**config.mk**
```make
export PLATFORM = ihp-sg13g2
export DESIGN_NAME = tt_um_frame_tx_flat
export DESIGN_NICKNAME = d
export VERILOG_FILES = /design/src/rtl/frame_tx_pkg.sv /design/src/rtl/frame_tx_if.sv /design/src/rtl/frame_tx_baud.sv /design/src/rtl/tt_um_frame_tx.sv /design/src/flat_wrapper.sv
export SDC_FILE = /design/constraint.sdc
export NUM_CORES = 1
export LEC_CHECK = 0
export BUFFER_PORTS_ARGS = -buffer_cell sg13g2_buf_2
export CAP_MARGIN = 20
export CORE_MARGIN = 18
export CORE_UTILIZATION = 55
export DETAILED_ROUTE_END_ITERATION = 16
export PLACE_DENSITY = 0.81
export SYNTH_ARGS = -nofsm -noshare
export SYNTH_HDL_FRONTEND = slang
export SYNTH_HIERARCHICAL = 1
export SYNTH_SLANG_ARGS = --single-unit
```
**constraint.sdc**
```tcl
create_clock -name clk -period 2.9 [get_ports clk]
set_input_delay 0.58 -clock clk [delete_from_list [all_inputs] [get_ports clk]]
set_output_delay 0.58 -clock clk [all_outputs]
set_load 0.02 [all_outputs]
```
**src/rtl/frame_tx_pkg.sv**
```systemverilog
// Shared types and constants for the serial frame transmitter.
// FRAME_TX_PARITY_EN adds the even-parity state and lengthens the frame to 11 bits.
package frame_tx_pkg;

    typedef enum logic [2:0] {
        S_IDLE   = 3'd0,
        S_START  = 3'd1,
        S_DATA   = 3'd2,
`ifdef FRAME_TX_PARITY_EN
        S_PARITY = 3'd3,
`endif
        S_STOP   = 3'd4
    } frame_state_e;

    localparam int CLKS_PER_BIT_DEF = 4;
    localparam int FRAME_BITS_NOPAR = 10;
    localparam int FRAME_BITS_PAR   = 11;

`ifdef FRAME_TX_PARITY_EN
    localparam int FRAME_BITS = FRAME_BITS_PAR;
`else
    localparam int FRAME_BITS = FRAME_BITS_NOPAR;
`endif

    localparam logic [3:0] LAST_DATA_IDX = 4'd8;
    localparam logic [3:0] STOP_IDX      = 4'(FRAME_BITS - 1);

endpackage

```
**src/rtl/frame_tx_if.sv**
```systemverilog
// Pin bundle of the transmitter: parallel byte, strobe and status/serial outputs.
interface frame_tx_if;
    logic [7:0] ui_in;
    logic [7:0] uio_in;
    logic [7:0] uo_out;
    logic [7:0] uio_out;
    logic [7:0] uio_oe;

    modport master (output ui_in, output uio_in, input uo_out, input uio_out, input uio_oe);
    modport slave  (input ui_in, input uio_in, output uo_out, output uio_out, output uio_oe);
endinterface

```
**src/rtl/frame_tx_baud.sv**
```systemverilog
// Bit-period down-counter; o_tick marks the last enabled cycle of a bit.
module frame_tx_baud
    import frame_tx_pkg::*;
#(
    parameter int CLKS_PER_BIT = CLKS_PER_BIT_DEF
) (
    input  logic clk,
    input  logic rst_n,
    input  logic i_en,
    input  logic i_run,
    input  logic i_reload,
    output logic o_tick
);
    localparam logic [7:0] RELOAD = 8'(CLKS_PER_BIT - 1);

    logic [7:0] r_cnt;

    always_ff @(posedge clk or negedge rst_n) begin
        if (!rst_n) begin
            r_cnt <= '0;
        end else if (i_en) begin
            if (i_reload) begin
                r_cnt <= RELOAD;
            end else if (r_cnt != 8'd0) begin
                r_cnt <= r_cnt - 8'd1;
            end
        end
    end

    assign o_tick = i_en & i_run & (r_cnt == 8'd0);

endmodule

```
**src/rtl/tt_um_frame_tx.sv**
```systemverilog
// Serial frame transmitter: start, 8 data bits LSB first, optional even parity, stop.
// Parity bit is present only when FRAME_TX_PARITY_EN is defined.
//   state  | meaning
//   IDLE   | line high, waiting for a strobe rising edge
//   START  | start bit (0)
//   DATA   | data bits, shift register moves right each bit
//   PARITY | even parity of the captured byte
//   STOP   | stop bit (1); done pulses as it ends
module tt_um_frame_tx
    import frame_tx_pkg::*;
#(
    parameter int CLKS_PER_BIT = CLKS_PER_BIT_DEF
) (
    input  logic       clk,
    input  logic       rst_n,
    input  logic       ena,
    frame_tx_if.slave  bus
);
    frame_state_e r_state, w_state_n;
    logic [7:0]   r_shift, w_shift_n;
    logic [3:0]   r_idx, w_idx_n;
    logic         r_tx, w_tx_n;
    logic         r_done, w_done_n;
    logic         r_strobe, r_armed;
    logic         w_load, w_tick, w_run, w_reload;
    logic         w_unused_uio;
`ifdef FRAME_TX_PARITY_EN
    logic         r_parity, w_parity_n;
`endif

    // r_armed forces a fresh low strobe after reset before a load can be seen
    assign w_load   = bus.uio_in[0] & ~r_strobe & r_armed & (r_state == S_IDLE);
    assign w_run    = (r_state != S_IDLE);
    assign w_reload = w_load | w_tick;

    frame_tx_baud #(.CLKS_PER_BIT(CLKS_PER_BIT)) u_baud (
        .clk      (clk),
        .rst_n    (rst_n),
        .i_en     (ena),
        .i_run    (w_run),
        .i_reload (w_reload),
        .o_tick   (w_tick)
    );

    always_ff @(posedge clk or negedge rst_n) begin
        if (!rst_n) begin
            r_state  <= S_IDLE;
            r_shift  <= '0;
            r_idx    <= '0;
            r_tx     <= 1'b1;
            r_done   <= 1'b0;
            r_strobe <= 1'b0;
            r_armed  <= 1'b0;
`ifdef FRAME_TX_PARITY_EN
            r_parity <= 1'b0;
`endif
        end else if (ena) begin
            r_state  <= w_state_n;
            r_shift  <= w_shift_n;
            r_idx    <= w_idx_n;
            r_tx     <= w_tx_n;
            r_done   <= w_done_n;
            r_strobe <= bus.uio_in[0];
            r_armed  <= r_armed | ~bus.uio_in[0];
`ifdef FRAME_TX_PARITY_EN
            r_parity <= w_parity_n;
`endif
        end
    end

    always_comb begin
        w_state_n = r_state;
        w_shift_n = r_shift;
        w_idx_n   = r_idx;
        w_tx_n    = r_tx;
        w_done_n  = 1'b0;
`ifdef FRAME_TX_PARITY_EN
        w_parity_n = r_parity;
`endif
        case (r_state)
            S_IDLE: begin
                w_tx_n  = 1'b1;
                w_idx_n = 4'd0;
                if (w_load) begin
                    w_state_n = S_START;
                    w_shift_n = bus.ui_in;
                    w_tx_n    = 1'b0;
`ifdef FRAME_TX_PARITY_EN
                    w_parity_n = ^bus.ui_in;
`endif
                end
            end
            S_START: begin
                if (w_tick) begin
                    w_state_n = S_DATA;
                    w_tx_n    = r_shift[0];
                    w_idx_n   = 4'd1;
                end
            end
            S_DATA: begin
                if (w_tick) begin
                    w_shift_n = {1'b0, r_shift[7:1]};
                    if (r_idx == LAST_DATA_IDX) begin
`ifdef FRAME_TX_PARITY_EN
                        w_state_n = S_PARITY;
                        w_tx_n    = r_parity;
                        w_idx_n   = LAST_DATA_IDX + 4'd1;
`else
                        w_state_n = S_STOP;
                        w_tx_n    = 1'b1;
                        w_idx_n   = STOP_IDX;
`endif
                    end else begin
                        w_tx_n  = r_shift[1];
                        w_idx_n = r_idx + 4'd1;
                    end
                end
            end
`ifdef FRAME_TX_PARITY_EN
            S_PARITY: begin
                if (w_tick) begin
                    w_state_n = S_STOP;
                    w_tx_n    = 1'b1;
                    w_idx_n   = STOP_IDX;
                end
            end
`endif
            S_STOP: begin
                if (w_tick) begin
                    w_state_n = S_IDLE;
                    w_tx_n    = 1'b1;
                    w_idx_n   = 4'd0;
                    w_done_n  = 1'b1;
                end
            end
            default: begin
                w_state_n = S_IDLE;
                w_tx_n    = 1'b1;
                w_idx_n   = 4'd0;
            end
        endcase
    end

    assign w_unused_uio = ^bus.uio_in[7:1];
    assign bus.uo_out   = {1'b0, r_idx, r_done, w_run, r_tx};
    assign bus.uio_out  = 8'h00;
    assign bus.uio_oe   = 8'h00;

endmodule

```
**src/flat_wrapper.sv**
```systemverilog
// flat-port wrapper written by rule: the top's interface ports become plain ports
module tt_um_frame_tx_flat import frame_tx_pkg::*;
#(
    parameter int CLKS_PER_BIT = CLKS_PER_BIT_DEF
)
  (clk, rst_n, ena, bus_ui_in, bus_uio_in, bus_uo_out, bus_uio_out, bus_uio_oe);
  frame_tx_if bus_i ();
  input  logic clk;
  input  logic rst_n;
  input  logic ena;
  input wire logic [$bits(bus_i.ui_in)-1:0] bus_ui_in;
  input wire logic [$bits(bus_i.uio_in)-1:0] bus_uio_in;
  output wire logic [$bits(bus_i.uo_out)-1:0] bus_uo_out;
  output wire logic [$bits(bus_i.uio_out)-1:0] bus_uio_out;
  output wire logic [$bits(bus_i.uio_oe)-1:0] bus_uio_oe;
  assign bus_i.ui_in = bus_ui_in;
  assign bus_i.uio_in = bus_uio_in;
  assign bus_uo_out = bus_i.uo_out;
  assign bus_uio_out = bus_i.uio_out;
  assign bus_uio_oe = bus_i.uio_oe;
  tt_um_frame_tx #(.CLKS_PER_BIT(CLKS_PER_BIT)) u_core (.clk(clk), .rst_n(rst_n), .ena(ena), .bus(bus_i));
endmodule
```
; ---- Yosys cells after proc, flatten, opt, wreduce, memory -nomap -nowiden
; Index checks and enable logic that the tools add are counted.
; W data, S select, Z words.
[word_totals]
register_bits = 27
inputBits = 19
out_inout_bits = 24
elab_cells = 62
[op_classes]
add_sub_neg = 2
n_eq_ne = 9
muxes = 24
bitwise = 9
n_reduce_logical = 10
[ops]
columns = operator, n
row1 = $mux W8, 4
row2 = $mux W4, 4
row3 = $pmux W8 S2, 1
row4 = $mux W3, 5
row5 = $pmux W3 S4, 1
row6 = $pmux W4 S3, 1
row7 = $ne A2 B1 Y1 const B, 5
row8 = $logic_not A8 Y1, 1
row9 = $reduce_and A4 Y1, 2
row10 = $reduce_bool A8 Y1, 1
row11 = $sub A8 B1 Y8 const B, 1
row12 = $mux W1, 7
row13 = $reduce_and A6 Y1, 1
row14 = $and A1 B1 Y1, 5
row15 = $add A4 B1 Y4 const B, 1
row16 = $eq A4 B4 Y1 const B, 1
row17 = $pmux W1 S4, 1
row18 = $reduce_bool A2 Y1, 2
row19 = $eq A3 B1 Y1 const B, 1
row20 = $eq A3 B2 Y1 const B, 1
row21 = $eq A3 B3 Y1 const B, 1
row22 = $logic_not A3 Y1, 1
row23 = $reduce_bool A3 Y1, 1
row24 = $not A1 Y1, 2
row25 = 2 further kinds, 3

; ---- Longest topological paths before layout
; Gate-level depths: netlist (run 1).
[logic_depth]
ltp_word = 7
depth_mapped = 9
ltp_nobuf = 8

; ---- Hierarchy
; The synthesis (run 1) kept the hierarchy.
[by_module_without_submodules]
columns = mod, instances, cells_each, area_per_inst_um2, seq_area_each_um2
row1 = tt_um_frame_tx, 1, 118, 1983.1, 930.8
row2 = frame_tx_baud, 1, 55, 838.3, 391.9

; ---- Worst setup path after synthesis (run 1)
; Ideal clock, no wire load.
[synth_timing]
path_kind = input to register
startpoint = input port ena
endpoint = register u_core.u_baud.r_cnt[4]
setup_ns = 0.121
arrival_ns = 1.389
t_required_ns = 2.779
slack_ns = 1.390
stages = 7
path_buffers = 1
path_cell_list = buf_2 and3_1 or2_1 inv_1 nand4_1 and4_1 nor2_2
[synth_via]
elab_chain_cells = 5
elab_cells_between_ends = 6
classes_between = mux: 1 / bitwise: 3 / reduce/logical: 2
[synth_lines]
columns = element, line
row1 = "start, declared", flat_wrapper.sv:10  ; input logic ena;
row2 = $and A1 B1 Y1 (*) (2 in series), frame_tx_baud.sv:30  ; assign o_tick = i_en & i_run & (r_cnt == 8'd0);
row3 = named net u_core.w_tick, tt_um_frame_tx.sv:25  ; logic w_load, w_tick, w_run, w_reload;
row4 = $or A1 B1 Y1 (*), tt_um_frame_tx.sv:34  ; assign w_reload = w_load | w_tick;
row5 = named net u_core.w_reload, tt_um_frame_tx.sv:25
row6 = $reduce_bool A2 Y1 (no source line), --
row7 = $reduce_and A2 Y1 (no source line), --
row8 = "end signal, assigned", frame_tx_baud.sv:25  ; r_cnt <= r_cnt - 8'd1;
row9 = "end, declared", frame_tx_baud.sv:16  ; logic [7:0] r_cnt;
; The timed path passes the listed nets; every way through them passes the cells marked *.
; A chain may end at the register's enable or synchronous reset.

; ---- Worst setup path after layout (run 1)
[layout_timing]
startpoint = register u_core.u_baud.r_cnt[0]
endpoint = register u_core.r_state[2]
[layout_via]
elab_chain_cells = 4
elab_cells_between_ends = 6
classes_between = eq/ne: 3 / bitwise: 1 / reduce/logical: 2
[layout_lines]
columns = element, line
row1 = $logic_not A8 Y1 (*), frame_tx_baud.sv:30
row2 = $and A1 B1 Y1 (*), frame_tx_baud.sv:30
row3 = named net u_core.w_tick, tt_um_frame_tx.sv:25
row4 = $ne A2 B1 Y1 (no source line), --
row5 = $reduce_and A6 Y1 (no source line) (*), --
row6 = "end signal, assigned", tt_um_frame_tx.sv:58  ; r_state <= w_state_n;
row7 = "end, declared", tt_um_frame_tx.sv:19  ; frame_state_e r_state, w_state_n;
; Marked as above.

==> results of run 1 <==
==> cells in the mapped netlist <==
master | n | area [um^2]
mux2_1 | 19 | 344.7
buf_2 | 3 | 27.22
or2_1 | 3 | 27.22
a221oi_1 | 2 | 29.03
nand3_1 | 6 | 54.43
nand3b_1 | 2 | 25.40
buf_1 | 20 | 145.2
nand4_1 | 4 | 43.55
and3_1 | 1 | 12.70
xor2_1 | 1 | 14.52
and2_1 | 2 | 18.14
a21oi_1 | 12 | 108.9
nand2_2 | 1 | 10.89
o21ai_1 | 12 | 108.9
nor4_2 | 1 | 21.77
a21o_1 | 5 | 63.50
dfrbpq_1 | 27 | 1323
or4_1 | 1 | 14.52
and4_1 | 2 | 29.03
nor2b_1 | 5 | 45.36
nor2_2 | 2 | 21.77
buf_4 | 1 | 14.52
inv_1 | 12 | 65.32
nor2_1 | 8 | 58.06
tielo | 1 | 7.258
nand2_1 | 9 | 65.32
nor3_2 | 1 | 16.33
nor4_1 | 2 | 21.77
nand2b_1 | 2 | 18.14
nor3_1 | 5 | 45.36
mux2_2 | 1 | 19.96
==> cell families (layout without fill, tap and decap cells) <==
family          count (synthesis)  in the layout  synth area share (%)
buf+inv                        36             44                 8.939
compound gates                 31             31                 11.00
flops                          27             27                 46.88
simple gates                   57             57                 19.49
other cells                     1             17                0.2572
xor+xnor                        1              1                0.5145
mux                            20             20                 12.93
==> cell usage in the layout (no fill, tap or decap), types with 6 or more instances in the layout <==
| cell type | n |
|---|---|
| a21oi_1 | 12 |
| nand2_1 | 9 |
| nor2_1 | 8 |
| dfrbpq_1 | 27 |
| tielo | 17 |
| o21ai_1 | 12 |
| buf_2 | 18 |
| nand3_1 | 6 |
| buf_1 | 8 |
| inv_1 | 13 |
| mux2_1 | 19 |
==> worst max-delay path, delay by kind of cell (launching register included) <==
family / cells / cell delay [ns]
muxes: 1 / 0.28
AOI/OAI and AO/OA: 1 / 0.48
and+or+nand+nor: 4 / 0.78
DFF: 1 / 0.25
==> layout make-up <==
| class | count | area share [%] |
|---|---|---|
| clock inverter | 1 | 0.1785 |
| multi-input combinational | 109 | 40.63 |
| timing repair buffer | 26 | 7.258 |
| sequential | 27 | 43.37 |
| inverter | 12 | 2.142 |
| clock buffer | 5 | 2.380 |
| tie | 17 | 4.045 |
==> routing by layer <==
layer | routed length (um) | up-vias | global-route usage (%)
Metal5 | 0 | - | 0
Metal4 | 133 | 0 | 0.1271
Metal3 | 2116 | 41 | 9.338
Metal2 | 2415 | 545 | 15.25
Metal1 | - | 632 | -
==> flip-flops by register name, summed over array words and instances (netlist names) <==
name and flops:
u_core/r_armed 1, u_core/r_done 1, u_core/r_idx 4, u_core/r_shift 8, u_core/r_state 3, u_core/r_strobe 1, u_core/r_tx 1, u_core/u_baud/r_cnt 8
==> per-stage QoR <==
stage	total power, mW	instances	hold WS, ns
2_1_floorplan	0.9398	189	0.2585
3_3_place_gp	0.9914	191	0.2709
3_5_place_dp	1.012	191	0.2909
4_1_cts	1.147	197	0.3041
5_1_grt	1.204	197	0.3290
6_report	1.148	197	0.2990
==> where the power goes <==
part           total (mW)  internal (mW)  switching (mW)
sequential          0.727          0.653          0.0737
clock               0.139         0.0647          0.0741
combinational       0.282          0.139           0.143
==> worst paths after layout <==
path	from	slack (ns)	cells after the start	endpoint
setup / recovery	u_core/u_baud/r_cnt[0]	1.00	6	u_core/r_state[2]
hold / removal	u_core/r_done	0.30	2	u_core/r_done
setup reg to reg	u_core/u_baud/r_cnt[0]	1.00	6	u_core/r_state[2]
hold reg to reg	u_core/r_done	0.30	2	u_core/r_done
max in group asynchronous	rst_n	1.87	3	u_core/u_baud/r_cnt[0]
min in group asynchronous	rst_n	0.56	1	u_core/r_idx[2]
==> flow_summary.json, run 1 <==
{
  "synth_area_um2": 2821,
  "hold_viol": 0,
  "place_area_um2": 2972,
  "hold_buffers": 0,
  "fp.dieH_um": 107.6,
  "slowest_stage": "a221oi_1",
  "path_clk_slew_ns": 0.05,
  "final_area_um2": 3050,
  "crit_type": "reg -> reg",
  "leakagePower_nw": 126.5,
  "cts_buffers": 5,
  "place.gp.congestion": 0.5284,
  "cts_resized": 0,
  "worst_path_largest_cell_delay_ns": 0.48,
  "relSlewSlack_pct": 77.65,
  "drt-pass1-iter-count": 4,
  "fin_ws_ns": 1.004,
  "drive_gt1_share_pct": 14.72,
  "fmax_mhz": 527.4,
  "setup_tns_ns": 0,
  "clock-sinks": 27,
  "routed_wl_um": 4664,
  "ys_ff_latch": 27,
  "vdd_drop_max_mv": 2.654,
  "cts_setup_buffers": 0,
  "cts_tree": "done",
  "core_um2": 4834,
  "power_density_nw_per_um2": 376.5,
  "setup_viol": 0,
  "synth_cell_types": 31,
  "tapCellCount": 0,
  "num_vias": 1218,
  "rsz0062_at_grt": "no",
  "clockBufferDepth": 2,
  "post_drt_via_cell_ratio": 6.183,
  "insertion_delay_ns": 0.19,
  "synth_area_per_cell_um2": 16.31,
  "fin_worst_skew_ns": 0.001921,
  "startpoint_type": "flop",
  "hold_class": "reg -> reg",
  "drcViolationCount": 0,
  "multi_input_comb_area_um2": 1239,
  "drtAntennaViolNets": 0,
  "num_rows": 18,
  "cts-root-buf": "buf_4",
  "slew_violations": 0,
  "path_max_fanout": 8,
  "crit_arrival_ns": 1.97,
  "worstMarginPinSlew_ns": 0.5603,
  "fp.dieW_um": 107.6,
  "cp_data_required_time_ns": 2.98,
  "end_kind": "flop",
  "num-nets-final": 217,
  "grt_max_degree": 9,
  "worstPathCellList": "nor4_1, and2_1, and3_1, nor2_1, a221oi_1, mux2_2",
  "final_core_util_pct": 63.10,
  "drv_cap": 0,
  "h-tree-depth": 2,
  "dp_hpwl_um": 3733,
  "synthCells": 173,
  "die-area_um2": 11580,
  "min_period_ns": 1.896,
  "finalCritPeriodShare_pct": 65.38,
  "num-fill-cells": 255,
  "ys_seq_area_share_pct": 46.88,
  "status": "completed",
  "grt.total_usage_pct": 5.997,
  "portBuffers": 18,
  "area_growth_pct": 8.103,
  "start_util_pct": 58.37,
  "regArea_um2": 1323,
  "diodes": 0,
  "drt-initial-drc-count": 90,
  "pre_cts_ws_ns": 1.044,
  "antenna_found_initial": 0,
  "grt_pass1_wl_um": 7416,
  "drv_fanout": 0,
  "grt-ovfl-total": 0,
  "grt_pass1_vias": 1206,
  "wl_per_cell_um": 23.68,
  "yosysWarnings": 5,
  "ios": 43
}
Power figures use the tool's default switching activity.
==> inputs of run 2 (changes only) <==
- CORE_UTILIZATION: 55 -> 54
- PLACE_DENSITY: 0.81 -> 0.8
- clock period: 2.9 -> 1.77 ns (I/O delays scaled with it)
==> flow_summary.json, run 2 (same netlist as run 1, synthesis figures left out) <==
{
  "setup_tns_ns": 0,
  "start_util_pct": 57.59,
  "finalCritPeriodShare_pct": 91.15,
  "num-fill-cells": 265,
  "drv_fanout": 0,
  "grt-ovfl-total": 0,
  "cts_setup_buffers": 0,
  "final_cell_mix": "27 x dfrbpq_1, 19 x mux2_1, 18 x buf_2",
  "drt-initial-drc-count": 58,
  "cts-root-buf": "buf_4",
  "post_drt_via_cell_ratio": 5.960,
  "switching_share_pct": 25.48,
  "p_clk_share_pct": 12.1,
  "relSlewSlack_pct": 89.75,
  "grt_max_degree": 9,
  "cts_resized": 0,
  "grt_pass1_vias": 1221,
  "portBuffers": 18,
  "drtAntennaViolNets": 0,
  "setup_viol": 0,
  "core_um2": 4899,
  "fin_worst_skew_ns": 0.003260,
  "fmax_mhz": 619.8,
  "p_sw_uw": 481.4,
  "drv_cap": 0,
  "hold_viol": 0,
  "final_common_cell": "dfrbpq_1",
  "r2r.worst_path.cells": 8,
  "reg2reg_setup_slack_ns": 0.16,
  "area_growth_pct": 9.003,
  "clockBufferDepth": 2,
  "path_clk_slew_ns": 0.05,
  "startpoint_type": "flop",
  "dp_hpwl_um": 3607,
  "ios": 43,
  "seqPwrFrac_pct": 62.9,
  "die-area_um2": 11720,
  "routed_wl_um": 4612,
  "worstMarginPinSlew_ns": 0.2570,
  "path_max_fanout": 8,
  "cts_tree": "done",
  "crit_type": "reg -> reg",
  "min_period_ns": 1.613,
  "clock-sinks": 27,
  "hold_class": "reg -> reg",
  "num-nets-final": 219,
  "grt.total_usage_pct": 5.570,
  "diodes": 0,
  "num_rows": 18,
  "crit_arrival_ns": 1.70,
  "holdCritStartpoint": "u_core/r_armed",
  "slew_violations": 0,
  "power_density_nw_per_um2": 614.3,
  "vdd_drop_max_mv": 9.013,
  "power_frac_comb_pct": 25.0,
  "whs_ns": 0.2906,
  "setup.worst_path.end": "u_core/u_baud/r_cnt[4]",
  "tapCellCount": 0,
  "wl_per_cell_um": 23.18,
  "rr_startpoint": "u_core/u_baud/r_cnt[4]",
  "place.gp.congestion": 0.5902,
  "end_kind": "flop",
  "insertion_delay_ns": 0.19,
  "intPower_mw": 1.408,
  "multi_input_comb_area_um2": 1250,
  "drt-pass1-iter-count": 4,
  "reg_top3": "u_core/r_shift: 8 flops, u_core/u_baud/r_cnt: 8 flops, u_core/r_idx: 4 flops",
  "fp.dieH_um": 108.3,
  "r2r_end": "u_core/u_baud/r_cnt[4]",
  "cp_data_required_time_ns": 1.85,
  "fp.dieW_um": 108.3,
  "hold_buffers": 0,
  "antenna_found_initial": 0,
  "cts_buffers": 5,
  "h-tree-depth": 2,
  "rsz0062_at_grt": "no",
  "status": "completed",
  "regArea_um2": 1323,
  "drive_gt1_share_pct": 15.08,
  "num_vias": 1186,
  "grt_pass1_wl_um": 7444,
  "cp-startpoint": "u_core/u_baud/r_cnt[4]",
  "drcViolationCount": 0,
  "leakagePower_nw": 126.4
}
-- run 2: cell count changes in the layout (fill, tap and decap cells not counted), sizes merged --
cell  delta
buf      +2
-- run 2: worst min path at each step --
stage | endpoint | cells past startpoint
CTS | u_core/r_armed | 2
global placement | u_core/r_armed | 2
finish | u_core/r_armed | 2
global route | u_core/r_done | 2
detailed placement | u_core/r_armed | 2
floorplan | u_core/r_armed | 2
-- run 2: power by group through the flow --
stage	logic, mW	clock network, mW	registers [mW]
floorplan	0.373	0	1.17
global placement	0.447	0	1.18
detailed placement	0.464	0	1.19
CTS	0.468	0.230	1.18
global route	0.524	0.249	1.21
finish	0.473	0.229	1.19
-- run 2: per-stage QoR --
step | utilization [%] | total power, mW | setup WS, ns | cells | cell area [um^2]
floorplan | - | 1.540 | 0.3578 | 189 | 2938
global placement | 60.96 | 1.630 | 0.2002 | 193 | 2987
detailed placement | 60.96 | 1.656 | 0.1771 | 193 | 2987
CTS | 62.56 | 1.881 | 0.1613 | 199 | 3065
global route | 62.78 | 1.978 | 0.003604 | 199 | 3075
finish | 62.78 | 1.889 | 0.1566 | 199 | 3075
-- run 2: area by class of cell --
class | count | share of cell area [%]
Timing Repair Buffer | 28 | 7.670
Clock inverter | 1 | 0.1770
Multi-Input combinational cell | 109 | 40.65
Tie cell | 17 | 4.012
Sequential cell | 27 | 43.01
Inverter | 12 | 2.124
Clock buffer | 5 | 2.360
-- run 2: critical path, cell delays in order, from the launching register on --
cell      delay, ns
dfrbpq_1       0.24
nor4_1         0.23
and2_1         0.18
and3_1         0.23
or2_1          0.16
inv_1          0.12
nand4_1        0.12
and4_1         0.19
nor2_2         0.04
-- run 2: metal layers --
metal / vias up / GRT usage [%] / wire, um / share of wire (%)
Metal4: 0 / 0.1610 / 139 / 3.0
Metal2: 523 / 14.01 / 2357 / 51
Metal3: 24 / 8.802 / 2115 / 46
Metal1: 639 / - / - / -
Metal5: - / 0 / 0 / 0
==> inputs of run 3 (changes only) <==
- ABC_AREA: default -> 1
- PLACE_DENSITY: 0.8 -> 0.79
==> flow_summary.json, run 3 <==
{
  "status": "completed",
  "finalCritPeriodShare_pct": 81.31,
  "startpoint_type": "flop",
  "setup_viol": 0,
  "num_vias": 1319,
  "drcViolationCount": 0,
  "power_density_nw_per_um2": 682.1,
  "h-tree-depth": 2,
  "clock-sinks": 27,
  "slowest_stage": "dfrbpq_1",
  "path_max_fanout": 4,
  "rsz0062_at_grt": "no",
  "slew_violations": 0,
  "drt-pass1-iter-count": 4,
  "num-fill-cells": 300,
  "drv_cap": 0,
  "crit_arrival_ns": 1.52,
  "dp_hpwl_um": 3564,
  "core_um2": 5240,
  "drt-initial-drc-count": 47,
  "ys.flop_type": "dfrbpq_1",
  "wl_per_cell_um": 18.61,
  "reg2reg_setup_slack_ns": 0.33,
  "setup_tns_ns": 0,
  "insertion_delay_ns": 0.20,
  "yosysMostFrequentCell": "nand2_1",
  "drv_fanout": 0,
  "fmax_mhz": 694.9,
  "ios": 43,
  "synth_area_um2": 2898,
  "p_total_mw": 2.158,
  "whs_ns": 0.2856,
  "cts_tree": "done",
  "holdPathEnd": "u_core/r_armed",
  "cts_resized": 0,
  "diodes": 0,
  "path_clk_slew_ns": 0.05,
  "place_area_um2": 3086,
  "min_period_ns": 1.439,
  "critPathTopFamily": "simple AND/OR/NAND/NOR gates",
  "yosys.area.top_type_share_pct": 45.65,
  "relSlewSlack_pct": 89.48,
  "hold_buffers": 0,
  "holdPathStages": 2,
  "fin_worst_skew_ns": 0.005224,
  "cp_common_cell": "nand3_1",
  "synth_cell_types": 23,
  "reg_top3": "u_core/r_shift: 8 flops, u_core/u_baud/r_cnt: 8 flops, u_core/r_idx: 4 flops",
  "final_area_um2": 3164,
  "antenna_found_initial": 0,
  "cts-root-buf": "buf_4",
  "cts_setup_buffers": 0,
  "cp_data_required_time_ns": 1.85,
  "dr_wl_metal4_um": 97,
  "final_cell_mix": "54 x nand2_1, 27 x dfrbpq_1, 23 x o21ai_1",
  "crit_type": "reg -> reg",
  "grt.total_usage_pct": 5.414,
  "grt_pass1_vias": 1293,
  "r2r.worst_path.cells": 12,
  "wl_metal3_um": 2005,
  "grt_pass1_wl_um": 7416,
  "num_rows": 19,
  "start_util_pct": 55.30,
  "leakagePower_nw": 141.0,
  "worst_path_largest_cell_delay_ns": 0.21,
  "wirelength_metal2_um": 2438,
  "area_growth_pct": 9.205,
  "holdCritStartpoint": "u_core/r_armed",
  "r2r_end": "u_core/u_baud/r_cnt[0]",
  "synthCells": 214,
  "hold_class": "reg -> reg",
  "multi_input_comb_area_um2": 1250,
  "drtAntennaViolNets": 0,
  "fp.dieW_um": 109.3,
  "synthTopCellsByCount": "54 x nand2_1, 27 x dfrbpq_1, 23 x o21ai_1, 21 x buf_1, 19 x inv_1",
  "synth_area_leaders": "dfrbpq_1 46%, nand2_1 14%, o21ai_1 7.2%",
  "critPathBufInv": 3,
  "grt-ovfl-total": 0,
  "grt_max_degree": 9,
  "fp.dieH_um": 109.3,
  "post_drt_via_cell_ratio": 5.406,
  "end_kind": "flop",
  "drive_gt1_share_pct": 18.44,
  "worstPathCellList": "nor2_2, nand3_1, nor3_2, nand3_1, nor2_1, inv_1, o21ai_1, inv_1, nand4_1, buf_1, nand3_1, nand2_1",
  "num-nets-final": 264,
  "yosys.area.top_type": "dfrbpq_1",
  "place.gp.congestion": 0.5051,
  "synth_area_per_cell_um2": 13.54,
  "final_common_cell": "nand2_1",
  "yosysWarnings": 5,
  "ys_ff_latch": 27,
  "worstMarginPinSlew_ns": 0.2639,
  "vdd_drop_max_mv": 6.124,
  "portBuffers": 18,
  "rr_startpoint": "u_core/u_baud/r_cnt[0]",
  "tapCellCount": 0,
  "regArea_um2": 1323,
  "clockBufferDepth": 2,
  "routed_wl_um": 4541,
  "cts_buffers": 5,
  "hold_viol": 0,
  "ys_seq_area_share_pct": 45.65,
  "die-area_um2": 11940
}
[run 3: cell types whose count changed in the layout (fill, tap and decap cells not counted), sizes merged, moves of 3 or more]
cell    previous run  this run
buf               33        36
or2                3         0
nor2b              5         1
nand3              6        13
mux2              20         0
nor4               3         0
o21ai             12        23
a21o               5         0
nand2b             2         7
nand2             10        63
inv               13        23
[run 3: area by class of cell]
| class | instances | share of cell area (%) |
|---|---|---|
| tie cells | 17 | 3.899 |
| clock inverters | 1 | 0.1720 |
| inverters | 22 | 4.186 |
| multi-input cells | 141 | 39.51 |
| clock buffers | 5 | 2.294 |
| repair buffers | 31 | 8.142 |
| flip-flops and latches | 27 | 41.80 |
[run 3: cell families (layout without fill, tap and decap cells)]
logic type | after synthesis | after routing | share of synthesized area (%)
and+or+nand+nor | 106 | 106 | 31.43
xor gates and xnor gates | 2 | 2 | 1.002
DFF | 27 | 27 | 45.65
other | 1 | 17 | 0.2505
AOI/OAI and AO/OA | 33 | 33 | 10.71
buffers and inverters | 45 | 59 | 10.96
[run 3: through the flow]
stage | util, % | cells | setup slack [ns]
after floorplan | - | 230 | 0.3320
after detailed placement | 58.90 | 238 | 0.3610
after CTS | 60.39 | 244 | 0.3311
final | 60.39 | 244 | 0.3309
after global placement | 58.90 | 238 | 0.3814
after global routing | 60.39 | 244 | 0.1589
[run 3: worst min-delay path, delay by kind of cell, from the launching register on]
kind                   cells  cell delay [ns]
DFF                        1             0.18
AOI/OAI and AO/OA          1             0.04
buffers and inverters      1             0.03
[run 3: worst max path at each step]
stage,from,end,slack (ns),cells after the start
2_1_floorplan,u_core/u_baud/r_cnt[0],u_core/u_baud/r_cnt[6],0.33,12
3_3_place_gp,u_core/u_baud/r_cnt[0],u_core/u_baud/r_cnt[0],0.38,12
3_5_place_dp,u_core/u_baud/r_cnt[0],u_core/u_baud/r_cnt[0],0.36,12
4_1_cts,u_core/u_baud/r_cnt[0],u_core/u_baud/r_cnt[0],0.33,12
5_1_grt,u_core/u_baud/r_cnt[0],u_core/u_baud/r_cnt[1],0.16,12
6_report,u_core/u_baud/r_cnt[0],u_core/u_baud/r_cnt[0],0.33,12
[run 3: metal layers]
metal | up-vias | track usage [%] | share of wire, %
Metal1 | 731 | - | -
Metal2 | 568 | 14.31 | 54
Metal3 | 20 | 8.170 | 44
Metal4 | 0 | 0 | 2.1
Metal5 | - | 0 | 0
[run 3: power by group]
group / internal (mW) / total (mW) / switching [mW]
Sequential: 1.11 / 1.22 / 0.115
Combinational: 0.265 / 0.703 / 0.438
Clock: 0.106 / 0.231 / 0.124
Total: 1.48 / 2.16 / 0.677
